[src/rtl/cordic_pkg.sv]
// Purpose: shared types and constants for the CORDIC result path.
// Latency: n/a (declarations only).
// Backpressure: n/a.
package cordic_pkg;

    localparam int FIXED_W_DEF = 23;
    localparam int FRAC_W_DEF  = 21;
    localparam int FP_EXP_BIAS = 127;

    typedef enum logic [1:0] {
        IDLE,
        NORM,
        PACK
    } state_t;

    typedef struct packed {
        logic       sign;
        logic [7:0] exp;
        logic [22:0] frac;
    } float_t;

endpackage

[src/rtl/cordic_fixed_to_float_if.sv]
// Purpose: start/done handshake and data bus between the control logic and the converter.
// Latency: n/a (wiring only).
// Backpressure: none; the requester waits for done before issuing the next start.
// Signals: start, fixedPoint_in (requester -> converter); done, float_result (converter -> requester).
interface cordic_fixed_to_float_if #(
    parameter int FIXED_W = cordic_pkg::FIXED_W_DEF
);
    logic               start;
    logic [FIXED_W-1:0] fixedPoint_in;
    logic               done;
    logic [31:0]        float_result;

    modport master (
        output start,
        output fixedPoint_in,
        input  done,
        input  float_result
    );

    modport slave (
        input  start,
        input  fixedPoint_in,
        output done,
        output float_result
    );
endinterface

[src/rtl/cordic_fixed_to_float.sv]
// Purpose: serial converter from signed fixed-point CORDIC output to IEEE-754 single.
// Latency: s+2 enabled edges for nonzero input (s = leading zeros below the MSB), 1 for zero.
// Backpressure: start only accepted in IDLE; anything else is dropped, all updates gated by clk_en.
// Ports: clk, reset (sync, active-high), clk_en; bus (slave): start, fixedPoint_in, done, float_result.
module cordic_fixed_to_float
    import cordic_pkg::*;
#(
    parameter int FIXED_W = FIXED_W_DEF,
    parameter int FRAC_W  = FRAC_W_DEF
) (
    input  logic                    clk,
    input  logic                    reset,
    input  logic                    clk_en,
    cordic_fixed_to_float_if.slave  bus
);

    // Exponent when the leading one already sits in the MSB of mag.
    localparam int EXP_BASE = FP_EXP_BIAS + FIXED_W - 1 - FRAC_W;

    state_t             state_q, state_d;
    logic [FIXED_W-1:0] mag_q, mag_d;
    logic [4:0]         s_q, s_d;
    logic               sign_q, sign_d;
    logic               done_q, done_d;
    float_t             result_q, result_d;

    logic [FIXED_W-1:0] in_mag;
    logic [7:0]         pack_exp;
    logic [22:0]        pack_frac;

    // The most negative input negates to 2^(FIXED_W-1), which is still
    // representable as an unsigned FIXED_W-bit magnitude.
    assign in_mag = bus.fixedPoint_in[FIXED_W-1] ? (~bus.fixedPoint_in + FIXED_W'(1))
                                                 : bus.fixedPoint_in;

    assign pack_exp = 8'(EXP_BASE - int'(s_q));

    // Left-align mag into 24 bits so the hidden one lands on bit 23 and
    // the remaining bits form the zero-padded fraction.
    assign pack_frac = 23'(24'(mag_q) << (24 - FIXED_W));

    always_comb begin
        state_d  = state_q;
        mag_d    = mag_q;
        s_d      = s_q;
        sign_d   = sign_q;
        done_d   = 1'b0;
        result_d = result_q;
        case (state_q)
            IDLE: begin
                if (bus.start) begin
                    sign_d  = bus.fixedPoint_in[FIXED_W-1];
                    mag_d   = in_mag;
                    s_d     = 5'd0;
                    state_d = (in_mag == '0) ? PACK : NORM;
                end
            end
            NORM: begin
                if (!mag_q[FIXED_W-1]) begin
                    mag_d = mag_q << 1;
                    s_d   = s_q + 5'd1;
                end else begin
                    state_d = PACK;
                end
            end
            PACK: begin
                done_d  = 1'b1;
                state_d = IDLE;
                // Zero bypasses the sign so -0.0 is never produced.
                if (mag_q == '0) begin
                    result_d = '0;
                end else begin
                    result_d.sign = sign_q;
                    result_d.exp  = pack_exp;
                    result_d.frac = pack_frac;
                end
            end
            default: begin
                state_d = IDLE;
            end
        endcase
    end

    always_ff @(posedge clk) begin
        if (reset) begin
            state_q  <= IDLE;
            mag_q    <= '0;
            s_q      <= '0;
            sign_q   <= 1'b0;
            done_q   <= 1'b0;
            result_q <= '0;
        end else if (clk_en) begin
            state_q  <= state_d;
            mag_q    <= mag_d;
            s_q      <= s_d;
            sign_q   <= sign_d;
            done_q   <= done_d;
            result_q <= result_d;
        end
    end

    assign bus.done         = done_q;
    assign bus.float_result = result_q;

endmodule

[src/flat_wrapper.sv]
// flat-port wrapper written by rule: the top's interface ports become plain ports
module cordic_fixed_to_float_flat import cordic_pkg::*;
#(
    parameter int FIXED_W = FIXED_W_DEF,
    parameter int FRAC_W  = FRAC_W_DEF
)
  (clk, reset, clk_en, bus_start, bus_fixedPoint_in, bus_done, bus_float_result);
  cordic_fixed_to_float_if #(.FIXED_W(FIXED_W)) bus_i ();
  input  logic clk;
  input  logic reset;
  input  logic clk_en;
  input wire logic [$bits(bus_i.start)-1:0] bus_start;
  input wire logic [$bits(bus_i.fixedPoint_in)-1:0] bus_fixedPoint_in;
  output wire logic [$bits(bus_i.done)-1:0] bus_done;
  output wire logic [$bits(bus_i.float_result)-1:0] bus_float_result;
  assign bus_i.start = bus_start;
  assign bus_i.fixedPoint_in = bus_fixedPoint_in;
  assign bus_done = bus_i.done;
  assign bus_float_result = bus_i.float_result;
  cordic_fixed_to_float #(.FIXED_W(FIXED_W), .FRAC_W(FRAC_W)) u_core (.clk(clk), .reset(reset), .clk_en(clk_en), .bus(bus_i));
endmodule
[config.mk]
export PLATFORM = asap7
export DESIGN_NAME = cordic_fixed_to_float_flat
export DESIGN_NICKNAME = d
export VERILOG_FILES = /design/src/rtl/cordic_pkg.sv /design/src/rtl/cordic_fixed_to_float_if.sv /design/src/rtl/cordic_fixed_to_float.sv /design/src/flat_wrapper.sv
export SDC_FILE = /design/constraint.sdc
export NUM_CORES = 1
export LEC_CHECK = 0
export ABC_CLOCK_PERIOD_IN_PS = 340
export BUFFER_PORTS_ARGS = -buffer_cell BUFx3_ASAP7_75t_R
export CAP_MARGIN = 0
export CORE_MARGIN = 3
export CORE_UTILIZATION = 58
export CORNER = TC
export DETAILED_ROUTE_END_ITERATION = 16
export GPL_ROUTABILITY_DRIVEN = 1
export GPL_TIMING_DRIVEN = 0
export PLACE_DENSITY = 0.82
export SYNTH_ARGS = -nofsm -noshare
export SYNTH_HDL_FRONTEND = slang
export SYNTH_SLANG_ARGS = --single-unit
export TNS_END_PERCENT = 10
[constraint.sdc]
# times in ps, capacitances in fF
create_clock -name clk -period 340 [get_ports clk]
set_input_delay 85 -clock clk [delete_from_list [all_inputs] [get_ports clk]]
set_output_delay 85 -clock clk [all_outputs]
set_load 1 [all_outputs]
# Word-level counts from Yosys, hierarchy flattened
# Index checks and enable logic that the tools add are counted.
[classes]
bitwise = 1
eq_ne = 5
addsub = 3
muxes = 13
n_reduce_logical = 9
[ops]
columns = ["operator", "count"]
rows = [
  ["$mux 23", 3],
  ["$logic_not 23->1", 2],
  ["$pmux 23 s2", 1],
  ["$mux 32", 1],
  ["$add 23x1->23 const B", 1],
  ["$not 23->23", 1],
  ["$mux 5", 2],
  ["$pmux 5 s2", 1],
  ["$reduce_and 3->1", 3],
  ["$sub 8x5->8 const A", 1],
  ["$mux 2", 3],
  ["$add 5x1->5 const B", 1],
  ["$ne 2x2->1 const B", 2],
  ["$pmux 2 s2", 1],
  ["$reduce_and 4->1", 1],
  ["$eq 2x1->1 const B", 1],
  ["$eq 2x2->1 const B", 1],
  ["$logic_not 2->1", 1],
  ["$ne 2x1->1 const B", 1],
  ["$reduce_and 2->1", 1],
  ["$reduce_bool 2->1", 1],
  ["$mux 1", 1],
]
[word_totals]
elab_cells = 40
out_inout_bits = 33
in_bits = 27
ff_bits = 64

# Longest topological paths before layout
# Gate-level depths: netlist of run 1.
[logic_depth]
depth_word = 7
depth_mapped = 7
depth_no_buf = 6

# Worst setup path after synthesis of run 1
# Ideal clock, no wire load.
[synth_path]
path_kind = "input to register"
from = "input bus_fixedPoint_in[7]"
to = "register u_core.state_q[1]"
arrival_ps = 300.9
t_required_ps = 322.6
path_buffers = 0
setup_ps = 17.4
cell_stages = 6
setup_slack_ps = 21.8
cell_sequence = "OR5x1 -> OR4x2 -> OA21x2 -> XNOR2x1 -> AND5x1 -> AO21x2"
[synth_between]
elab_chain_cells = 7
[synth_rtl]
columns = ["item", "line_no", "source"]
rows = [
  ["start, declared", "flat_wrapper.sv:13", "input wire logic [$bits(bus_i.fixedPoint_in)-1:0] bus_fixedPoint_in;"],
  ["$not 23->23", "cordic_fixed_to_float.sv:33", "assign in_mag = bus.fixedPoint_in[FIXED_W-1] ? (~bus.fixedPoint_in + FIXED_W'(1))"],
  ["$add 23x1->23", "cordic_fixed_to_float.sv:33", ""],
  ["$mux 23 *", "cordic_fixed_to_float.sv:33", ""],
  ["$logic_not 23->1 *", "cordic_fixed_to_float.sv:55", "state_d = (in_mag == '0) ? PACK : NORM;"],
  ["$mux 2 *", "cordic_fixed_to_float.sv:55", ""],
  ["$mux 2 *", "cordic_fixed_to_float.sv:51", "if (bus.start) begin"],
  ["$pmux 2 s2 *", "cordic_fixed_to_float.sv:49", "case (state_q)"],
  ["end signal, assigned", "cordic_fixed_to_float.sv:93", "state_q <= state_d;"],
  ["end, declared", "cordic_fixed_to_float.sv:20", "state_t state_q, state_d;"],
]
# Every way passes the cells marked *; elsewhere a longest branch is shown, timed or not. The select of a mux whose other input is x is not followed.
# A chain may end at the register's enable or synchronous reset.

# Final worst setup path of run 1
# Same ends and word-level chain as after synthesis.

==> results.cfg, run 1 <==
[route]
wire_per_inst_um = 2.07
detail-route-antenna-nets = 0
drtIter0Drc = 110
drc_errors = 0
first_pass_iters = 4
avgViaCountPerCell = 7.00
vias = 3723
wl_mm = 1.10

[yosys]
synthArstFlopShare_pct = 0
synth_most_common_cell = DFFHQNx1
avgSynthCellArea_um2 = 0.128
synthTopCellsByArea = DFFHQNx1 36%, OA211x2 9.0%, NAND2x1 7.3%
synth_top_area_cell = DFFHQNx1
synth_cell_type_count = 28
synth-seq-area-share_pct = 35.9
synth_ff_type = DFFHQNx1
yosys_warnings = 1
syn_area_um2 = 50.3
yosys-top-cells-count = 62 x DFFHQNx1, 42 x NAND2x1, 41 x INVx1
ys_ff_latch = 62
synth_nets = 419
synth.top_cell.area_share_pct = 35.9
synthCells = 392

[critical_path]
crit_type = in -> reg
cp-start-kind = input port
crit_fanout = 5
critPathRequiredTime_ps = 388
crit_path_end_kind = flip-flop
arrival_ps = 336

[global_route]
grt_pass1_vias = 3502
grt_max_degree = 12
grt_overflow = 0
grt_use_total_pct = 5.65
grt_pass1_wl_mm = 1.71

[sta]
finalSetupViolCount = 0
rsz0062_at_grt = no
slew_headroom_pct = 74.8
setup_slack_ps = 52.3
tightest_slew_ps = 80.5
finalHoldViolations = 0
min_period_ps = 288
fmax_mhz = 3480
fin_worst_skew_ps = 7.75
slew_violations = 0
fin_crit_sh_pct = 84.6

[clocking]
h-tree-depth = 3
cts_hold_buffers = 0
cts_buffers = 9
cts-resized-gates = 0
insertion_delay_ps = 64
cts-root-buf = BUFx2
cts.sinks = 62
clkTransAtPathRegs_ps = 32
cts_setup_buffers = 0
cts_tree = built
clockBufferDepth = 2

[power]
leakage_nw = 56.3
peakVddDrop_mv = 3.75
power_density_nw_per_um2 = 8370

[die]
dieArea_um2 = 235
row_count = 33
start_util_pct = 60.8
coreArea_um2 = 82.8
die_w_um = 15.3
fp.dieH_um = 15.3
io_pins = 60

[worst_hold_path]
hold_path_class = in -> reg

[final_layout]
drive_gt1_share_pct = 46.8
fin_util_pct = 71.5
syn_to_final_growth_pct = 17.5
num-fill-cells = 457
nNetsFinal = 488
n_antenna_cell = 0
final_cells = 532

[outcome]
status = complete, no violations

[placed_design]
place_hpwl_um = 907
placed_cells = 516
pre_cts_ws_ps = -14.4
gp_congestion = 0.582
portBuffers = 58

[flow_run]
drv_cap = 0
## placed cells by master, fill, tap and decap left out, types with 3 or more instances in the layout
master,count
DFFHQNx1,62
BUFx3,58
NAND2x1,42
INVx1,41
OA211x2,39
BUFx2,37
OA21x2,23
OR3x1,21
XNOR2x2,21
AND2x2,19
OAI22x1,12
AO21x1,11
OR4x1,10
NOR2x1,10
AOI21x1,9
OA22x2,7
AND3x1,7
OR5x1,4
OR2x2,4
XNOR2x1,4
AND5x1,4
AND4x1,4
OAI21x1,3
## worst paths after layout
| path | cells after the start | slack (ps) | startpoint | end |
|---|---|---|---|---|
| setup / recovery | 7 | 52 | bus_fixedPoint_in[7] | u_core.state_q[1]$_SDFFE_PP0P_ |
| hold / removal | 3 | 57 | clk_en | u_core.bus.done$_SDFFE_PP0P_ |
| setup reg to reg | 6 | 59 | u_core.state_q[1]$_SDFFE_PP0P_ | u_core.s_q[4]$_SDFFE_PP0P_ |
| hold reg to reg | 2 | 68 | u_core.bus.float_result[29]$_SDFFE_PP0P_ | u_core.bus.float_result[29]$_SDFFE_PP0P_ |
## power by group
group | total [mW] | switching (mW) | leakage (nW) | internal (mW)
logic | 0.0902 | 0.0428 | 40.3 | 0.0473
clock network | 0.168 | 0.0806 | 2.29 | 0.0870
registers | 0.237 | 0.0114 | 13.7 | 0.226
total | 0.495 | 0.135 | 56.3 | 0.360
## state kept, by name, indices dropped and copies added, names as in the netlist
signal / count
u_core.s_q: 5
u_core.state_q: 2
u_core.bus.done: 1
u_core.sign_q: 1
u_core.bus.float_result: 30
u_core.mag_q: 23
## stage by stage
stage / setup TNS, ps / power [mW] / instance area (um2) / hold slack, ps
5_1_grt: 0 / 0.507 / 59.1 / 53.6
3_5_place_dp: -14.4 / 0.336 / 57.3 / 69.8
2_1_floorplan: 0 / 0.315 / 50.3 / 64.5
4_1_cts: 0 / 0.494 / 59.1 / 56.4
3_3_place_gp: -13.1 / 0.335 / 57.3 / 69.3
6_report: 0 / 0.495 / 59.1 / 57.5
## kinds of logic (layout without fill, tap and decap cells)
logic type,count (synthesis),count (layout),synth area share (%)
other,1,1,0.0869
AND/OR/NAND/NOR,127,127,23.1
AO/OA/AOI/OAI,108,108,25.0
flip-flops,62,62,35.9
buffers and inverters,68,142,7.48
XOR/XNOR,26,26,8.40
## critical path: stages
cell and delay (ps):
BUFx3 17, OR5x1 58, OR4x2 57, OA21x2 31, XNOR2x1 15, AND5x1 47
AO21x2 24
## area by class of cell
cell class,instances,area [um2],share of cell area [%]
Timing Repair Buffer,58,5.07,8.58
Tap cell,66,1.92,3.25
Buffer,27,1.97,3.33
Clock inverter,3,0.248,0.419
Multi-Input combinational cell,261,28.4,48.1
Tie cell,1,0.0437,0.0740
Sequential cell,62,18.1,30.6
Inverter,41,1.79,3.03
Clock buffer,13,1.57,2.66
## layer usage
metal,wire [um],share of wire [%],up-vias,track usage (%)
M3,504,46,220,11.0
M5,37,3.4,0,1.86
M7,0,0,-,0
M4,158,14,34,3.15
M2,399,36,1974,11.6
M1,-,-,1495,-
M6,0,0,0,0
No activity file was read; power rests on OpenSTA's default activity.
==> inputs of run 2 (changes only) <==
--- a/config.mk
+++ b/config.mk
@@ -5,7 +5,7 @@
 export SDC_FILE = /design/constraint.sdc
 export NUM_CORES = 1
 export LEC_CHECK = 0
-export ABC_CLOCK_PERIOD_IN_PS = 340
+export ABC_CLOCK_PERIOD_IN_PS = 300
 export BUFFER_PORTS_ARGS = -buffer_cell BUFx3_ASAP7_75t_R
 export CAP_MARGIN = 0
 export CORE_MARGIN = 3
==> constraint.sdc (replaced) <==
# times in ps, capacitances in fF
create_clock -name clk -period 300 [get_ports clk]
set_input_delay 75 -clock clk [delete_from_list [all_inputs] [get_ports clk]]
set_output_delay 75 -clock clk [all_outputs]
set_load 1 [all_outputs]
==> results.cfg, run 2 (synthesized netlist as in run 1, its figures left out) <==
[outcome]
status = complete, no violations

[final_layout]
fin_util_pct = 71.5
final_common_cell = DFFHQNx1
multi_input_area_um2 = 28.4
largest_register_ffs = 30
mostFrequentLayoutCells = 62 x DFFHQNx1, 58 x BUFx3, 42 x NAND2x1
num-fill-cells = 447
n_antenna_cell = 0
drive_gt1_share_pct = 46.6
syn_to_final_growth_pct = 17.6
final-seq-area_um2 = 18.1
nNetsFinal = 488

[die]
die_w_um = 15.3
fp.dieH_um = 15.3
io_pins = 60
start_util_pct = 60.8
dieArea_um2 = 235
row_count = 33
coreArea_um2 = 82.8

[sta]
holdWs_ps = 45.8
setup_slack_ps = 17.5
fmax_mhz = 3540
fin_crit_sh_pct = 94.2
finalSetupViolCount = 0
rsz0062_at_grt = no
min_period_ps = 283
finalHoldViolations = 0
slew_headroom_pct = 74.8
slew_violations = 0
tightest_slew_ps = 80.7
fin_worst_skew_ps = 6.29

[clocking]
clockBufferDepth = 2
cts_setup_buffers = 0
insertion_delay_ps = 63
cts.sinks = 62
cts_buffers = 9
cts-resized-gates = 0
cts_tree = built
h-tree-depth = 3
clkTransAtPathRegs_ps = 33
cts-root-buf = BUFx2
cts_hold_buffers = 0

[route]
wire_per_inst_um = 2.08
dr_wl_m4_um = 172
drc_errors = 0
drt-m2-wl_um = 398
wl_m3_um = 498
wl_mm = 1.10
first_pass_iters = 4
drtIter0Drc = 106
detail-route-antenna-nets = 0
vias = 3713
avgViaCountPerCell = 7.01

[critical_path]
rrSetupSlack_ps = 17
cpMaxStageDelayCell = OR5x1
rr_worst_depth = 6
crit_type = reg -> reg
crit_path_end_kind = flip-flop
r2r_end = u_core.s_q[4]$_SDFFE_PP0P_
timing.rr.start = u_core.state_q[1]$_SDFFE_PP0P_
critPathRequiredTime_ps = 352
cpPeakStageDelay_ps = 61
arrival_ps = 335
critical_path.top_delay_family = simple AND/OR/NAND/NOR gates
crit_fanout = 10
path_buf_inv = 1
worstPathCellList = BUFx2 > OA211x2 > OAI21x1 > OR5x1 > XOR2x2 > AND2x2
cp-start-kind = flip-flop

[placed_design]
pre_cts_ws_ps = -41.6
place_hpwl_um = 895
gp_congestion = 0.569
portBuffers = 58

[global_route]
grt_use_total_pct = 5.63
grt_pass1_vias = 3371
grt_util_m4_pct = 3.34
gr-usage-m3_pct = 10.7
grt_overflow = 0
grt_pass1_wl_mm = 1.68
grt_max_degree = 11
busiest_layer = M2
use_m2_pct = 11.9

[power]
leakage_nw = 56.4
peakVddDrop_mv = 4.01
power_density_nw_per_um2 = 9600

[worst_hold_path]
hold_path_class = in -> reg
holdPathStages = 3
hold_end = u_core.bus.done$_SDFFE_PP0P_
hold_start = clk_en

[flow_run]
drv_cap = 0
==> run 2: worst max path at each step <==
stage / slack, ps / startpoint / endpoint / cells after the start
floorplan: -4 / bus_fixedPoint_in[1] / u_core.state_q[1]$_SDFFE_PP0P_ / 6
global placement: -39 / bus_fixedPoint_in[1] / u_core.state_q[1]$_SDFFE_PP0P_ / 7
detailed placement: -42 / bus_fixedPoint_in[1] / u_core.state_q[1]$_SDFFE_PP0P_ / 7
CTS: 20 / u_core.state_q[1]$_SDFFE_PP0P_ / u_core.s_q[4]$_SDFFE_PP0P_ / 6
global route: 9 / u_core.state_q[1]$_SDFFE_PP0P_ / u_core.s_q[4]$_SDFFE_PP0P_ / 6
finish: 17 / u_core.state_q[1]$_SDFFE_PP0P_ / u_core.s_q[4]$_SDFFE_PP0P_ / 6
==> run 2: cell type report <==
type                    count  area share, %
multi-input cells         261           48.1
clock inverters             1          0.123
well taps                  66           3.25
tie cells                   1         0.0739
flip-flops and latches     62           30.6
inverters                  41           3.03
plain buffers              27           3.33
repair buffers             58           8.58
clock buffers              13           2.98
==> run 2: where the power goes <==
| part | switching [mW] | internal (mW) |
|---|---|---|
| registers | 0.0129 | 0.256 |
| logic | 0.0487 | 0.0537 |
| clock network | 0.0877 | 0.109 |
==> run 2: worst min-delay path: cells and delay by family <==
kind	cells	cell delay [ps]
AO/OA/AOI/OAI	1	23
buffers and inverters	1	18
AND/OR/NAND/NOR	1	12
==> run 2: through the flow <==
| stage | TNS, ps | area (um2) | power (mW) | std cells |
|---|---|---|---|---|
| floorplan | -4.22 | 50.3 | 0.357 | 392 |
| global placement | -138 | 57.3 | 0.380 | 516 |
| detailed placement | -159 | 57.3 | 0.381 | 516 |
| CTS | 0 | 59.2 | 0.568 | 530 |
| global route | 0 | 59.2 | 0.580 | 530 |
| finish | 0 | 59.2 | 0.568 | 530 |
==> run 2: routing by layer <==
| metal | share of wire [%] | up-vias |
|---|---|---|
| M6 | 0 | 0 |
| M2 | 36 | 1929 |
| M4 | 16 | 46 |
| M3 | 45 | 243 |
| M7 | 0 | - |
| M5 | 2.8 | 0 |
| M1 | - | 1495 |
